<file path="config.mk">
export PLATFORM = asap7
export DESIGN_NAME = mem_access_stage
export DESIGN_NICKNAME = d
export VERILOG_FILES = /design/src/rtl/mem_access_stage_pkg.sv /design/src/rtl/mem_wait_timer.sv /design/src/rtl/mem_access_stage.sv
export SDC_FILE = /design/constraint.sdc
export NUM_CORES = 1
export LEC_CHECK = 0
export CORE_MARGIN = 1
export CORE_UTILIZATION = 40
export CORNER = TC
export CTS_BUF_LIST = BUFx16f_ASAP7_75t_R
export DETAILED_ROUTE_END_ITERATION = 10
export DONT_BUFFER_PORTS = 1
export SLEW_MARGIN = 20
export SYNTH_ARGS = -nofsm -noshare
export SYNTH_HDL_FRONTEND = slang
export SYNTH_SLANG_ARGS = --single-unit
</file>
<file path="constraint.sdc">
# times in ps, capacitances in fF
create_clock -name clk_i -period 270 [get_ports clk_i]
set_input_delay 27 -clock clk_i [delete_from_list [all_inputs] [get_ports clk_i]]
set_output_delay 27 -clock clk_i [all_outputs]
set_load 5 [all_outputs]
</file>
<file path="src/rtl/mem_access_stage_pkg.sv">
// Shared definitions for the MEM pipeline stage.
// Contents: FSM state encoding, register-address width, default data width,
// and the control-field bubble loaded into MEM/WB while the stage is busy.
package mem_access_stage_pkg;

    localparam int unsigned DATA_W_DEF = 32;
    localparam int unsigned REG_ADDR_W = 5;

    typedef enum logic [1:0] {
        StIdle = 2'd0,
        StWait = 2'd1,
        StDone = 2'd2
    } state_e;

    typedef struct packed {
        logic write_back;
        logic memto_reg;
    } memwb_ctrl_t;

    // Control half of a MEM/WB bubble; data fields of a bubble are all zero.
    localparam memwb_ctrl_t MEMWB_CTRL_BUBBLE = '{write_back: 1'b0, memto_reg: 1'b0};

endpackage

</file>
<file path="src/rtl/mem_wait_timer.sv">
// Wait-cycle counter for an outstanding memory access.
// Ports:
//   clk_i, rst_i  clock, synchronous active-high reset
//   clr_i         force count to zero (has priority over en_i)
//   en_i          increment count
//   expired_o     count has reached TIMEOUT
module mem_wait_timer #(
    parameter int unsigned TIMEOUT = 255,
    parameter int unsigned TMO_W   = 8
) (
    input  logic clk_i,
    input  logic rst_i,
    input  logic clr_i,
    input  logic en_i,
    output logic expired_o
);

    logic [TMO_W-1:0] cnt_q, cnt_d;

    always_comb begin
        cnt_d = cnt_q;
        if (clr_i) begin
            cnt_d = '0;
        end else if (en_i) begin
            cnt_d = cnt_q + 1'b1;
        end
    end

    always_ff @(posedge clk_i) begin
        if (rst_i) begin
            cnt_q <= '0;
        end else begin
            cnt_q <= cnt_d;
        end
    end

    assign expired_o = (cnt_q == TMO_W'(TIMEOUT));

endmodule

</file>
<file path="src/rtl/mem_access_stage.sv">
// MEM stage of a 5-stage pipeline.
// Takes the EX/MEM register fields, runs a req/ack handshake with a multi-cycle
// data memory, stalls the front of the pipeline while an access is in flight,
// and registers the result into MEM/WB.
// Ports:
//   clk_i, rst_i                 clock, synchronous active-high reset
//   writeBack_i .. regDstAddr_i  EX/MEM fields
//   mem_req_o/we_o/addr_o/wdata_o, mem_rdata_i, mem_ack_i  data-memory port
//   stall_o                      combinational front-of-pipe freeze
//   err_o                        sticky access timeout flag
//   writeBack_o .. regDstAddr_o  MEM/WB fields
module mem_access_stage
    import mem_access_stage_pkg::*;
#(
    parameter int unsigned DATA_W  = DATA_W_DEF,
    parameter int unsigned TIMEOUT = 255,
    parameter int unsigned TMO_W   = 8
) (
    input  logic                  clk_i,
    input  logic                  rst_i,
    input  logic                  writeBack_i,
    input  logic                  memtoReg_i,
    input  logic                  memRead_i,
    input  logic                  memWrite_i,
    input  logic [DATA_W-1:0]     ALUresult_i,
    input  logic [DATA_W-1:0]     memWriteData_i,
    input  logic [REG_ADDR_W-1:0] regDstAddr_i,
    output logic                  mem_req_o,
    output logic                  mem_we_o,
    output logic [DATA_W-1:0]     mem_addr_o,
    output logic [DATA_W-1:0]     mem_wdata_o,
    input  logic [DATA_W-1:0]     mem_rdata_i,
    input  logic                  mem_ack_i,
    output logic                  stall_o,
    output logic                  err_o,
    output logic                  writeBack_o,
    output logic                  memtoReg_o,
    output logic [DATA_W-1:0]     memReadData_o,
    output logic [DATA_W-1:0]     ALUresult_o,
    output logic [REG_ADDR_W-1:0] regDstAddr_o
);

    state_e                state_q, state_d;
    logic                  req_q, req_d;
    logic                  we_q, we_d;
    logic [DATA_W-1:0]     addr_q, addr_d;
    logic [DATA_W-1:0]     wdata_q, wdata_d;
    memwb_ctrl_t           ctrl_q, ctrl_d;       // latched EX/MEM control
    logic [REG_ADDR_W-1:0] dst_q, dst_d;         // latched destination register
    logic [DATA_W-1:0]     cap_q, cap_d;         // captured read data
    logic                  err_q, err_d;

    memwb_ctrl_t           wb_ctrl_q, wb_ctrl_d;
    logic [DATA_W-1:0]     wb_rdata_q, wb_rdata_d;
    logic [DATA_W-1:0]     wb_alu_q, wb_alu_d;
    logic [REG_ADDR_W-1:0] wb_dst_q, wb_dst_d;

    logic access;
    logic tmr_clr, tmr_en, tmr_expired;

    assign access = memRead_i | memWrite_i;

    mem_wait_timer #(
        .TIMEOUT (TIMEOUT),
        .TMO_W   (TMO_W)
    ) u_wait_timer (
        .clk_i     (clk_i),
        .rst_i     (rst_i),
        .clr_i     (tmr_clr),
        .en_i      (tmr_en),
        .expired_o (tmr_expired)
    );

    always_comb begin
        state_d    = state_q;
        req_d      = req_q;
        we_d       = we_q;
        addr_d     = addr_q;
        wdata_d    = wdata_q;
        ctrl_d     = ctrl_q;
        dst_d      = dst_q;
        cap_d      = cap_q;
        err_d      = err_q;
        wb_ctrl_d  = MEMWB_CTRL_BUBBLE;
        wb_rdata_d = '0;
        wb_alu_d   = '0;
        wb_dst_d   = '0;
        tmr_clr    = 1'b1;
        tmr_en     = 1'b0;

        unique case (state_q)
            StIdle: begin
                if (access) begin
                    state_d = StWait;
                    req_d   = 1'b1;
                    we_d    = memWrite_i;  // write wins when both are set
                    addr_d  = ALUresult_i;
                    wdata_d = memWriteData_i;
                    ctrl_d  = '{write_back: writeBack_i, memto_reg: memtoReg_i};
                    dst_d   = regDstAddr_i;
                end else begin
                    wb_ctrl_d = '{write_back: writeBack_i, memto_reg: memtoReg_i};
                    wb_alu_d  = ALUresult_i;
                    wb_dst_d  = regDstAddr_i;
                end
            end
            StWait: begin
                tmr_clr = 1'b0;
                if (mem_ack_i) begin
                    // Ack beats a coincident timeout.
                    cap_d   = we_q ? '0 : mem_rdata_i;
                    req_d   = 1'b0;
                    state_d = StDone;
                end else if (tmr_expired) begin
                    err_d   = 1'b1;
                    cap_d   = '0;
                    req_d   = 1'b0;
                    state_d = StDone;
                end else begin
                    tmr_en = 1'b1;
                end
            end
            StDone: begin
                // EX/MEM still holds the finished instruction; do not re-issue it.
                wb_ctrl_d  = ctrl_q;
                wb_rdata_d = cap_q;
                wb_alu_d   = addr_q;
                wb_dst_d   = dst_q;
                state_d    = StIdle;
            end
            default: state_d = StIdle;
        endcase
    end

    always_ff @(posedge clk_i) begin
        if (rst_i) begin
            state_q    <= StIdle;
            req_q      <= 1'b0;
            we_q       <= 1'b0;
            addr_q     <= '0;
            wdata_q    <= '0;
            ctrl_q     <= MEMWB_CTRL_BUBBLE;
            dst_q      <= '0;
            cap_q      <= '0;
            err_q      <= 1'b0;
            wb_ctrl_q  <= MEMWB_CTRL_BUBBLE;
            wb_rdata_q <= '0;
            wb_alu_q   <= '0;
            wb_dst_q   <= '0;
        end else begin
            state_q    <= state_d;
            req_q      <= req_d;
            we_q       <= we_d;
            addr_q     <= addr_d;
            wdata_q    <= wdata_d;
            ctrl_q     <= ctrl_d;
            dst_q      <= dst_d;
            cap_q      <= cap_d;
            err_q      <= err_d;
            wb_ctrl_q  <= wb_ctrl_d;
            wb_rdata_q <= wb_rdata_d;
            wb_alu_q   <= wb_alu_d;
            wb_dst_q   <= wb_dst_d;
        end
    end

    assign stall_o       = (state_q == StWait) | ((state_q == StIdle) & access);
    assign mem_req_o     = req_q;
    assign mem_we_o      = we_q;
    assign mem_addr_o    = addr_q;
    assign mem_wdata_o   = wdata_q;
    assign err_o         = err_q;
    assign writeBack_o   = wb_ctrl_q.write_back;
    assign memtoReg_o    = wb_ctrl_q.memto_reg;
    assign memReadData_o = wb_rdata_q;
    assign ALUresult_o   = wb_alu_q;
    assign regDstAddr_o  = wb_dst_q;

endmodule

</file>
---- Word level (Yosys, flattened, before mapping) ----
Index checks and enable logic that the tools add are counted.
cells by class
  eq/ne operators ......................... 5
  mux-type cells .......................... 20
  add/subtract/negate cells ............... 1
  bitwise operators ....................... 6
  reductions and logical operators ........ 10
operators with widths
  kind                                                              count
  32-bit two-way mux                                                4
  32-bit case mux with 2 select lines                               1
  5-bit case mux with 2 select lines                                1
  8-bit by 1-bit adder with 8-bit output (second input constant)    1
  8-bit == test (second input constant)                             1
  2-bit two-way mux                                                 4
  2-bit case mux with 2 select lines                                2
  1-bit two-way mux                                                 6
  2-bit AND reduction                                               3
  3-bit AND reduction                                               2
  5-bit two-way mux                                                 1
  2-bit nonzero test                                                2
  2-bit OR reduction                                                2
  3-bit inequality test (second input constant)                     1
  1-bit NOT                                                         3
  2-bit by 1-bit == test with 1-bit output (second input constant)  1
  2-bit == test (second input constant)                             1
  2-bit logical NOT                                                 1
  2-bit inequality test (second input constant)                     1
  1-bit bitwise OR                                                  2
  1-bit case mux with 2 select lines                                1
  1-bit bitwise AND                                                 1
word-level totals
  bits in registers ....................... 187
  input bits .............................. 108
  output and inout port bits .............. 139
  word-level logic and storage cells ...... 58

---- Logic depth before layout (Yosys ltp) ----
Gate-level depths: netlist (run 1).
  depth after elaboration ................. 4
  gate-level depth with buffers ........... 7
  gate-level depth less buffers ........... 4

---- Hierarchy ----
Synthesis (run 1) repeated with hierarchy kept, for this count alone.
unflattened totals
  cell total of the unflattened synthesis .. 723
  area, all modules ....................... 99.115 um^2
by module, submodules not included
  module            seq. area each (um^2)  instances  area each (um^2)  cells each
  mem_access_stage  52.196                 1          92.233            671
  mem_wait_timer    2.333                  1          6.882             52

---- Worst setup path after synthesis (run 1) ----
OpenSTA, ideal clock, no wires.
  kind .................................... reg2reg
  start point ............................. register state_q[1]
  end point ............................... register cap_q[10]
  setup time .............................. 17.9 ps
  path buffers ............................ 2
  cell stages (with the launch flop) ...... 7
  required time ........................... 252.1 ps
  arrival ................................. 228.2 ps
  path slack .............................. 23.8 ps
  period minus slack after synthesis ...... 246.2 ps
  cells stage by stage .................... DFFHQNx1 -> INVx2 -> OR4x1 -> BUFx2 -> BUFx2 -> OAI22x1 -> OA21x2
on the way
  cells in the longest elaborated chain, start to end .. 2
ends and longest elaborated chain
  item                                      RTL line                 RTL
  from (decl)                               mem_access_stage.sv:43   state_e state_q, state_d;
  from (signal assigned)                    mem_access_stage.sv:137  state_q <= StIdle;
  from (signal assigned)                    mem_access_stage.sv:151  state_q <= state_d;
  2-bit by 1-bit == test with 1-bit output  mem_access_stage.sv:91   unique case (state_q)
  2-bit AND reduction (no source line)      --
  to (signal assigned)                      mem_access_stage.sv:158  cap_q <= cap_d;
  to (decl)                                 mem_access_stage.sv:50   logic [DATA_W-1:0] cap_q, cap_d;
Every way passes these cells.
A chain may end at the register's enable or synchronous reset.

---- Worst setup path after layout (run 1) ----
  start point ............................. register state_q[1]
  end point ............................... register wdata_q[16], in the netlist mem_wdata_o[16]
on the way
  cells in the longest elaborated chain, start to end .. 2
ends and longest elaborated chain
  item                                  RTL line                 RTL
  2-bit logical NOT                     mem_access_stage.sv:91
  2-bit AND reduction (no source line)  --
  to (signal assigned)                  mem_access_stage.sv:155  wdata_q <= wdata_d;
  to (decl)                             mem_access_stage.sv:47   logic [DATA_W-1:0] wdata_q, wdata_d;
Every way passes these cells.

==> results of run 1 <==
## worst max-delay path, delay by kind of cell (launching register included)
family / cells / cell delay, ps
AO/OA/AOI/OAI: 1 / 29
buffers and inverters: 2 / 51
flip-flops: 1 / 68
AND/OR/NAND/NOR: 2 / 73
## layout by cell type, fill, tap and decap left out, drive strengths merged, types with 2 or more instances in the layout
| master | count |
|---|---|
| BUF | 238 |
| INV | 191 |
| DFFHQN | 187 |
| NAND2 | 73 |
| OA211 | 72 |
| NOR2 | 70 |
| AND2 | 43 |
| AO32 | 38 |
| OA21 | 36 |
| OAI22 | 32 |
| AND3 | 9 |
| OR3 | 8 |
| OR4 | 7 |
| OAI21 | 7 |
| CKINVDC | 7 |
| OR5 | 2 |
## flip-flops by register name, indices dropped and copies added (netlist names), 2 cells and up
| signal | flops |
|---|---|
| dst_q | 5 |
| ctrl_q | 2 |
| memReadData_o | 32 |
| cap_q | 32 |
| mem_addr_o | 32 |
| ALUresult_o | 32 |
| mem_wdata_o | 32 |
| u_wait_timer.cnt_q | 8 |
| state_q | 2 |
| regDstAddr_o | 5 |
## power by group
part	internal (mW)	switching [mW]	leakage, nW
Sequential	0.897	0.0405	41.7
Clock	0.497	0.397	11.4
Combinational	0.148	0.208	64.0
## kinds of logic after synthesis
kind of cell | count (synthesis) | synth area share [%]
simple gates | 214 | 17.4
buf+inv | 245 | 12.0
flops | 187 | 50.1
compound gates | 188 | 20.5
## layout make-up
type	instances	area (sq um)
clock buffer	18	5.77
clock inverter	14	3.12
fill	1205	132
inverter	184	8.09
multi-input combinational	402	41.8
sequential	187	54.5
tap	120	3.50
timing repair buffer	220	18.0
## per-stage QoR
stage | hold WS, ps | setup WS, ps | std cells
2_1_floorplan | 21.7 | 23.8 | 834
3_3_place_gp | 24.2 | 18.6 | 920
3_5_place_dp | 24.2 | 16.1 | 920
4_1_cts | 2.31 | 1.23 | 1140
5_1_grt | 3.20 | -5.91 | 1145
6_report | 4.06 | -0.256 | 1145
## routing by layer
| metal | routed length, um | track usage (%) | vias to the layer above |
|---|---|---|---|
| M1 | - | - | 3032 |
| M2 | 943 | 18.4 | 3968 |
| M3 | 1060 | 15.2 | 470 |
| M4 | 244 | 3.44 | 139 |
| M5 | 138 | 3.12 | 0 |
| M6 | 0 | 0 | 0 |
| M7 | 0 | 0 | - |
## worst paths after layout
kind                                              start                           end  slack, ps  depth (start not counted)
worst max register to register  state_q[1]$_SDFFE_PP0P_  mem_wdata_o[16]$_SDFFE_PP0P_       -0.3                          5
worst max-delay path            state_q[1]$_SDFFE_PP0P_  mem_wdata_o[16]$_SDFFE_PP0P_       -0.3                          5
worst min register to register   cap_q[28]$_SDFFE_PP0P_  memReadData_o[28]$_SDFF_PP0_         58                          1
worst min-delay path                     mem_rdata_i[6]         cap_q[6]$_SDFFE_PP0P_          4                          4
## cells in the mapped netlist
library cell  number  area share, %
BUFx3             20            1.6
OR2x2              1          0.080
OR5x1              2           0.21
OA211x2           72            7.7
AND2x2            43            3.5
DFFHQNx1         187             50
AND3x1             9           0.72
OR4x1              7           0.66
AO221x1            1           0.13
OR3x1              8           0.64
BUFx6f             4           0.54
OAI22x1           32            4.3
OA21x2            36            3.4
AOI21x1            1           0.11
BUFx2             37            2.5
OAI21x1            7           0.75
INVx1            183            7.3
NOR3x1             1           0.15
INVx2              1          0.054
NOR2x1            70            5.6
NAND2x1           73            5.9
AO21x1             1          0.080
AO32x1            38            4.1
## timing repair
item	4_1_cts	5_1_grt
pin swaps	1	3
hold buffers	182	0
endpoints found under the hold margin	148	0
gates cloned	2	1
setup buffers	4	4
endpoints found under the setup margin	1	58
resized for setup	6	11
==> impl_metrics.yaml, run 1 <==
critical_path:
  cp.arrival_ps: 317
  cp_max_fo: 44
  start_kind: "flop"
  slowest_stage: "DFFHQNx1"
  crit_chain: "INVx2 > OR3x2 > BUFx24 > NAND2x2 > OA211x2"
  crit_type: "flop to flop"
  max_stage_delay_ps: 68
  critPathRequiredTime_ps: 316
  endpoint_kind: "flop"
hold_path:
  hold_class: "input port to flop"
clocking:
  cts_tree: "built"
  numCtsBuffers: 17
  cts.path.max_buffers: 2
  cts_max_level: 4
  cts-root-buf: "BUFx16f"
  insertion_delay_ps: 62
  cts.clk_slew.worst_paths_ps: 17
  clock_sinks: 187
sta:
  slew_violations: 0
  finalClockSkew_ps: 6.00
  setup_tns_ps: -0.256
  period_share_pct: 100
  hold_violations: 0
  rsz0062_at_grt: "true"
  fin_ws_ps: -0.256
  period_minus_slack_ps: 270
  setup_viol: 1
  slew-limit-headroom_pct: 64.9
  max_slew.worst_pin.slew_ps: 112
  fmax_mhz: 3700
logic_synthesis:
  ys_seq_elements: 187
  seq_area_frac_synth_pct: 50.1
  ys_warn_count: 1
  netlist_area_sq_um: 109
  syn_nets: 942
  synth_cells: 834
  avgSynthCellArea_sq_um: 0.131
  synth_cell_types: 23
grt:
  grt_pass1_wl_um: 3620
  grt-ovfl-total: 0
  grt_usage_pct: 8.16
  grt_max_degree: 89
  grt_pass1_vias: 7282
power_and_ir_drop:
  finalPower_mw: 2.19
  p_per_area_nw_per_um2: 16200
  ir_drop_v: 0.00795
  leakage_nw: 117
layout:
  drive_gt1_share_pct: 40.4
  fin_util_pct: 50.5
  fin_nets: 1120
  fin_area_sq_um: 135
  n_antenna_cell: 0
  area_delta_synth_final_pct: 23.8
die:
  die_h_um: 18.5
  start_util_pct: 40.8
  boundaryPins: 247
  die_area_sq_um: 342
  core_sq_um: 267
  dieWidth_um: 18.5
  std_cell_rows: 60
status:
  violations: "setup timing"
  run_status: "complete, but fails checks"
placed_design:
  place_congestion: 0.522
  hpwl_um: 1530
  port_buffers: 0
  dpl_cell_area_sq_um: 111
routing:
  drt-total-wl_um: 2380
  drtPass1Iterations: 3
  first_iter_violations: 169
  via_per_inst: 6.65
  drc: 0
  vias: 7609
  avgRoutedWirePerCell_um: 2.08
  ant_nets: 0
flow_run:
  maxCapViolCount: 0
Note: power is estimated with default switching activity, not from simulation.
==> inputs of run 2 (changes only) <==
- ABC_AREA: not set -> 1
- SETUP_SLACK_MARGIN: not set -> 30.0
==> impl_metrics.yaml, run 2 <==
layout:
  fillCellCount: 1365
  drive_gt1_share_pct: 37.9
  final_common_cell: "DFFHQNx1"
  final_cell_mix: "187 x DFFHQNx1, 183 x INVx1, 146 x BUFx2"
  fin_nets: 1137
  fin_util_pct: 49.1
  n_antenna_cell: 0
  final_cells: 1166
  area_delta_synth_final_pct: 20.1
grt:
  grt_usage_pct: 8.50
  grt-ovfl-total: 0
  grt_max_degree: 73
  grt_pass1_wl_um: 3920
  grt_pass1_vias: 7567
routing:
  via_per_inst: 6.84
  first_iter_violations: 163
  drtPass1Iterations: 3
  drt-total-wl_um: 2560
  wl_m4_um: 273
  vias: 7980
  ant_nets: 0
  drc: 0
  wl_m2_um: 995
  dr_wl_m3_um: 1150
  avgRoutedWirePerCell_um: 2.20
logic_synthesis:
  ys_seq_elements: 187
  synth_common_cells: "187 x DFFHQNx1, 186 x INVx1, 143 x OA21x2, 66 x AND3x1, 52 x BUFx2"
  avgSynthCellArea_sq_um: 0.132
  synth_ff_type: "DFFHQNx1"
  yosys.area.top_type: "DFFHQNx1"
  synthArstFlopShare_pct: 0
  synth_top_area_share_pct: 46.9
  ys_warn_count: 1
  syn_nets: 989
  seq_area_frac_synth_pct: 46.9
  synth_cell_types: 25
  synth_cells: 881
  synth_area_leaders: "DFFHQNx1 47%, OA21x2 13%, INVx1 7.0%, AND3x1 5.0%, AOI22x1 4.9%"
  netlist_area_sq_um: 116
  yosysMostFrequentCell: "DFFHQNx1"
die:
  die_area_sq_um: 363
  dieWidth_um: 19.1
  start_util_pct: 40.9
  boundaryPins: 247
  core_sq_um: 285
  std_cell_rows: 62
  die_h_um: 19.1
critical_path:
  max_stage_delay_ps: 66
  regToRegStartpoint: "state_q[1]$_SDFFE_PP0P_"
  cp_max_fo: 6
  slowest_stage: "DFFHQNx1"
  cp.arrival_ps: 283
  start_kind: "flop"
  crit_type: "flop to flop"
  crit_chain: "INVx2 > NOR2x2 > NAND2x2 > AOI21x1 > BUFx3 > XOR2x2 > NOR2x1"
  startpoint: "state_q[1]$_SDFFE_PP0P_"
  endpoint_kind: "flop"
  critPathRequiredTime_ps: 316
clocking:
  cts.clk_slew.worst_paths_ps: 17
  cts_max_level: 4
  cts_tree: "built"
  insertion_delay_ps: 62
  numCtsBuffers: 17
  clock_sinks: 187
  holdBufCountCts: 145
  cts.path.max_buffers: 2
  cts-root-buf: "BUFx16f"
hold_path:
  hold_class: "input port to flop"
  min-delay-start: "rst_i"
sta:
  fmax_mhz: 4210
  finalClockSkew_ps: 6.51
  rsz0062_at_grt: "true"
  setup_tns_ps: 0
  hold_violations: 33
  slew-limit-headroom_pct: 73.0
  holdWs_ps: -40.2
  period_share_pct: 88.0
  setup_viol: 0
  max_slew.worst_pin.slew_ps: 86.4
  slew_violations: 0
  period_minus_slack_ps: 238
power_and_ir_drop:
  finalPower_mw: 2.18
  clock_power_share_pct: 38.8
  p_per_area_nw_per_um2: 15600
  seqPwrFrac_pct: 41.8
  p_sw_share_pct: 30.3
  p_switching_mw: 0.660
  ir_drop_v: 0.00825
  leakage_nw: 123
  combPwrFrac_pct: 19.4
  p_int_mw: 1.52
placed_design:
  place_congestion: 0.559
  port_buffers: 0
  dp_cells: 965
  hpwl_um: 1680
status:
  run_status: "complete, but fails checks"
  violations: "hold timing"
flow_run:
  maxCapViolCount: 0
-- run 2: cell types whose count changed after synthesis, sizes merged, moves of 32 or more --
cell   change
OA21     +107
NAND3     +33
OAI22     -32
AND2      -39
AND3      +57
AO32      -38
AOI21     +41
NAND2     -63
OA211     -72
AOI22     +39
-- run 2: worst max-delay path, delay by kind of cell (launching register included) --
family          cells  cell delay (ps)
buf+inv             2               47
simple gates        3               47
xor+xnor            1               27
compound gates      1               34
flops               1               66
-- run 2: area by class of cell --
cell class | count | area (sq um) | share of cell area, %
sequential | 187 | 54.5 | 39.0
multi-input combinational | 438 | 48.2 | 34.5
timing repair buffer | 194 | 16.8 | 12.0
inverter | 190 | 8.51 | 6.09
clock buffer | 17 | 5.45 | 3.90
tap | 124 | 3.62 | 2.59
clock inverter | 15 | 2.61 | 1.87
timing repair inverter | 1 | 0.102 | 0.0730
-- run 2: routing by layer --
metal / share of wire [%] / vias up / track usage [%]
M2: 39 / 4236 / 18.8
M1: - / 3099 / -
M7: 0 / - / 0
M5: 5.5 / 2 / 3.17
M6: 0 / 0 / 0
M3: 45 / 499 / 16.0
M4: 11 / 144 / 3.84
-- run 2: cell families (layout without fill, tap and decap cells) --
| group | after synthesis | count (layout) | share of synthesized area [%] |
|---|---|---|---|
| AOI/OAI and AO/OA | 265 | 265 | 25.8 |
| buffers and inverters | 256 | 417 | 11.9 |
| DFF | 187 | 187 | 46.9 |
| and+or+nand+nor | 170 | 170 | 15.0 |
| xor gates and xnor gates | 3 | 3 | 0.413 |
-- run 2: through the flow --
step / setup WS, ps / area, sq um
2_1_floorplan: 33.3 / 116
3_3_place_gp: 17.5 / 118
3_5_place_dp: 15.3 / 118
4_1_cts: 27.8 / 138
5_1_grt: 24.6 / 140
6_report: 32.4 / 140
-- run 2: power by group through the flow --
stage | Sequential [mW] | Combinational (mW) | Clock (mW)
2_1_floorplan | 0.934 | 0.343 | 0
3_3_place_gp | 0.935 | 0.367 | 0
3_5_place_dp | 0.935 | 0.367 | 0
4_1_cts | 0.912 | 0.415 | 0.858
5_1_grt | 0.911 | 0.442 | 0.882
6_report | 0.911 | 0.424 | 0.847
-- run 2: final timing paths --
check	to	slack, ps	depth (start not counted)
max	u_wait_timer.cnt_q[0]$_SDFFE_PP0P_	32	7
min	cap_q[28]$_SDFFE_PP0P_	-40	1
max reg2reg	u_wait_timer.cnt_q[0]$_SDFFE_PP0P_	32	7
min reg2reg	memReadData_o[1]$_SDFF_PP0_	57	2
-- run 2: what timing repair did --
| action | CTS | global route |
|---|---|---|
| endpoints found under the setup margin | 41 | 110 |
| setup buffers | 10 | 11 |
| gates resized for setup | 8 | 18 |
| cloned | 2 | 1 |
| hold endpoints to repair | 144 | 33 |
| pin swaps | 1 | 21 |
==> inputs of run 3 (changes only) <==
- ABC_AREA: 1 -> not set
- CAP_MARGIN: not set -> 25
==> impl_metrics.yaml, run 3 (same netlist as run 1, synthesis figures left out) <==
critical_path:
  cpMostUsedCell: "BUFx12f"
  critPathRequiredTime_ps: 319
  regToRegStartpoint: "state_q[0]$_SDFFE_PP0P_"
  rrSetupSlack_ps: 17
  slowest_stage: "DFFHQNx1"
  reg2reg_to: "mem_req_o$_SDFFE_PP0P_"
  max_stage_delay_ps: 57
  cp.arrival_ps: 302
  crit_type: "flop to flop"
  path_delay_family: "buffers and inverters"
  endpoint_kind: "flop"
  start_kind: "flop"
  cp_max_fo: 5
  ff2ff_path_depth: 8
  worst-path-buf-inv: 6
  crit_chain: "BUFx3 > INVx3 > OR3x2 > BUFx6f > BUFx12f > BUFx12f > AO221x1 > INVx1"
layout:
  area_delta_synth_final_pct: 28.8
  fillCellCount: 1277
  fin_nets: 1143
  multi_input_area_sq_um: 43.2
  seq_area_sq_um: 54.5
  drive_gt1_share_pct: 44.2
  final_common_cell: "DFFHQNx1"
  final_cell_mix: "187 x DFFHQNx1, 181 x INVx1, 181 x BUFx2"
  fin_util_pct: 52.6
  n_antenna_cell: 0
power_and_ir_drop:
  leakage_nw: 128
  combPwrFrac_pct: 18.3
  p_switching_mw: 0.654
  p_sw_share_pct: 29.1
  clock_power_share_pct: 39.8
  ir_drop_v: 0.00981
  p_per_area_nw_per_um2: 16000
  p_int_mw: 1.59
  seqPwrFrac_pct: 41.9
die:
  std_cell_rows: 60
  dieWidth_um: 18.5
  boundaryPins: 247
  die_h_um: 18.5
  core_sq_um: 267
  die_area_sq_um: 342
  start_util_pct: 40.8
routing:
  drtPass1Iterations: 4
  drc: 0
  drt-total-wl_um: 2590
  ant_nets: 0
  first_iter_violations: 224
  via_per_inst: 6.80
  avgRoutedWirePerCell_um: 2.22
  vias: 7931
grt:
  grt_pass1_wl_um: 3900
  grt_pass1_vias: 7582
  grt-ovfl-total: 0
  grt_max_degree: 54
  grt_usage_pct: 8.87
clocking:
  clock_sinks: 187
  insertion_delay_ps: 61
  cts_max_level: 4
  cts_tree: "built"
  cts.clk_slew.worst_paths_ps: 14
  cts-root-buf: "BUFx16f"
  numCtsBuffers: 17
  cts.path.max_buffers: 2
sta:
  holdWs_ps: 4.33
  slew-limit-headroom_pct: 74.0
  setup_tns_ps: 0
  setup_viol: 0
  slew_violations: 0
  fmax_mhz: 3960
  rsz0062_at_grt: "true"
  max_slew.worst_pin.slew_ps: 83.3
  hold_violations: 0
  period_share_pct: 93.5
  finalClockSkew_ps: 5.80
  fin_ws_ps: 17.4
  period_minus_slack_ps: 253
placed_design:
  place_congestion: 0.528
  hpwl_um: 1500
  pre_cts_ws_ps: 10.9
  port_buffers: 0
hold_path:
  min_path_cells: 3
  holdPathEnd: "u_wait_timer.cnt_q[4]$_SDFFE_PP0P_"
  min-delay-start: "mem_ack_i"
  hold_class: "input port to flop"
status:
  run_status: "finished clean"
flow_run:
  maxCapViolCount: 0
[run 3: changes by cell type in the layout (fill, tap and decap cells not counted), sizes merged, moves of 38 or more]
| cell | before | now |
|---|---|---|
| BUF | 211 | 262 |
| AND3 | 66 | 9 |
| AOI22 | 39 | 0 |
| AO32 | 0 | 38 |
| AND2 | 4 | 43 |
| NAND2 | 10 | 73 |
| AOI21 | 42 | 1 |
| OA21 | 143 | 36 |
| OA211 | 0 | 72 |
[run 3: worst max path at each step]
stage                                            start                            to  cells after the start
finish                         state_q[0]$_SDFFE_PP0P_        mem_req_o$_SDFFE_PP0P_                      8
global route                   state_q[0]$_SDFFE_PP0P_        mem_req_o$_SDFFE_PP0P_                      8
CTS                            state_q[0]$_SDFFE_PP0P_        cap_q[19]$_SDFFE_PP0P_                      6
detailed placement             state_q[1]$_SDFFE_PP0P_  mem_wdata_o[18]$_SDFFE_PP0P_                      5
global placement               state_q[0]$_SDFFE_PP0P_        cap_q[28]$_SDFFE_PP0P_                      5
floorplan           u_wait_timer.cnt_q[0]$_SDFFE_PP0P_        cap_q[10]$_SDFFE_PP0P_                      5
[run 3: worst min-delay path, cell delays in order]
cell     delay, ps
OR3x2           23
OAI21x1         11
AND3x1          16
[run 3: final cells by class]
cell class              count  share of cell area (%)
repair buffers            243                    16.3
multi-input cells         402                    30.8
clock inverters            12                    1.42
flip-flops and latches    187                    38.9
clock buffers              19                    4.34
inverters                 184                    5.80
well taps                 120                    2.49
[run 3: power by group through the flow]
| stage | clock network, mW | logic, mW | registers, mW |
|---|---|---|---|
| after floorplan | 0 | 0.271 | 0.957 |
| after global placement | 0 | 0.285 | 0.961 |
| after detailed placement | 0 | 0.288 | 0.960 |
| after CTS | 0.908 | 0.386 | 0.937 |
| after global routing | 0.929 | 0.428 | 0.943 |
| final | 0.896 | 0.411 | 0.942 |
[run 3: layer usage]
layer  global-route usage, %  routed length [um]  part of all wire [%]
M6                         0                   0                     0
M2                      19.5                 976                    38
M4                      3.29                 258                    10
M7                         0                   0                     0
M5                      3.38                 145                   5.6
M3                      17.3                1210                    47
[run 3: what timing repair did]
item | in CTS | in global routing
hold buffers | 181 | 0
gates resized for setup | 63 | 45
endpoints found under the hold margin | 150 | 0
setup buffers | 14 | 9
endpoints found under the setup margin | 84 | 120
cloned | 13 | 3
pin swaps | 39 | 19
[run 3: metrics by stage]
| step | power (mW) | instance area [sq um] | cells |
|---|---|---|---|
| floorplan | 1.23 | 109 | 834 |
| global placement | 1.25 | 110 | 916 |
| detailed placement | 1.25 | 110 | 916 |
| CTS | 2.23 | 137 | 1155 |
| global route | 2.30 | 140 | 1167 |
| finish | 2.25 | 140 | 1167 |
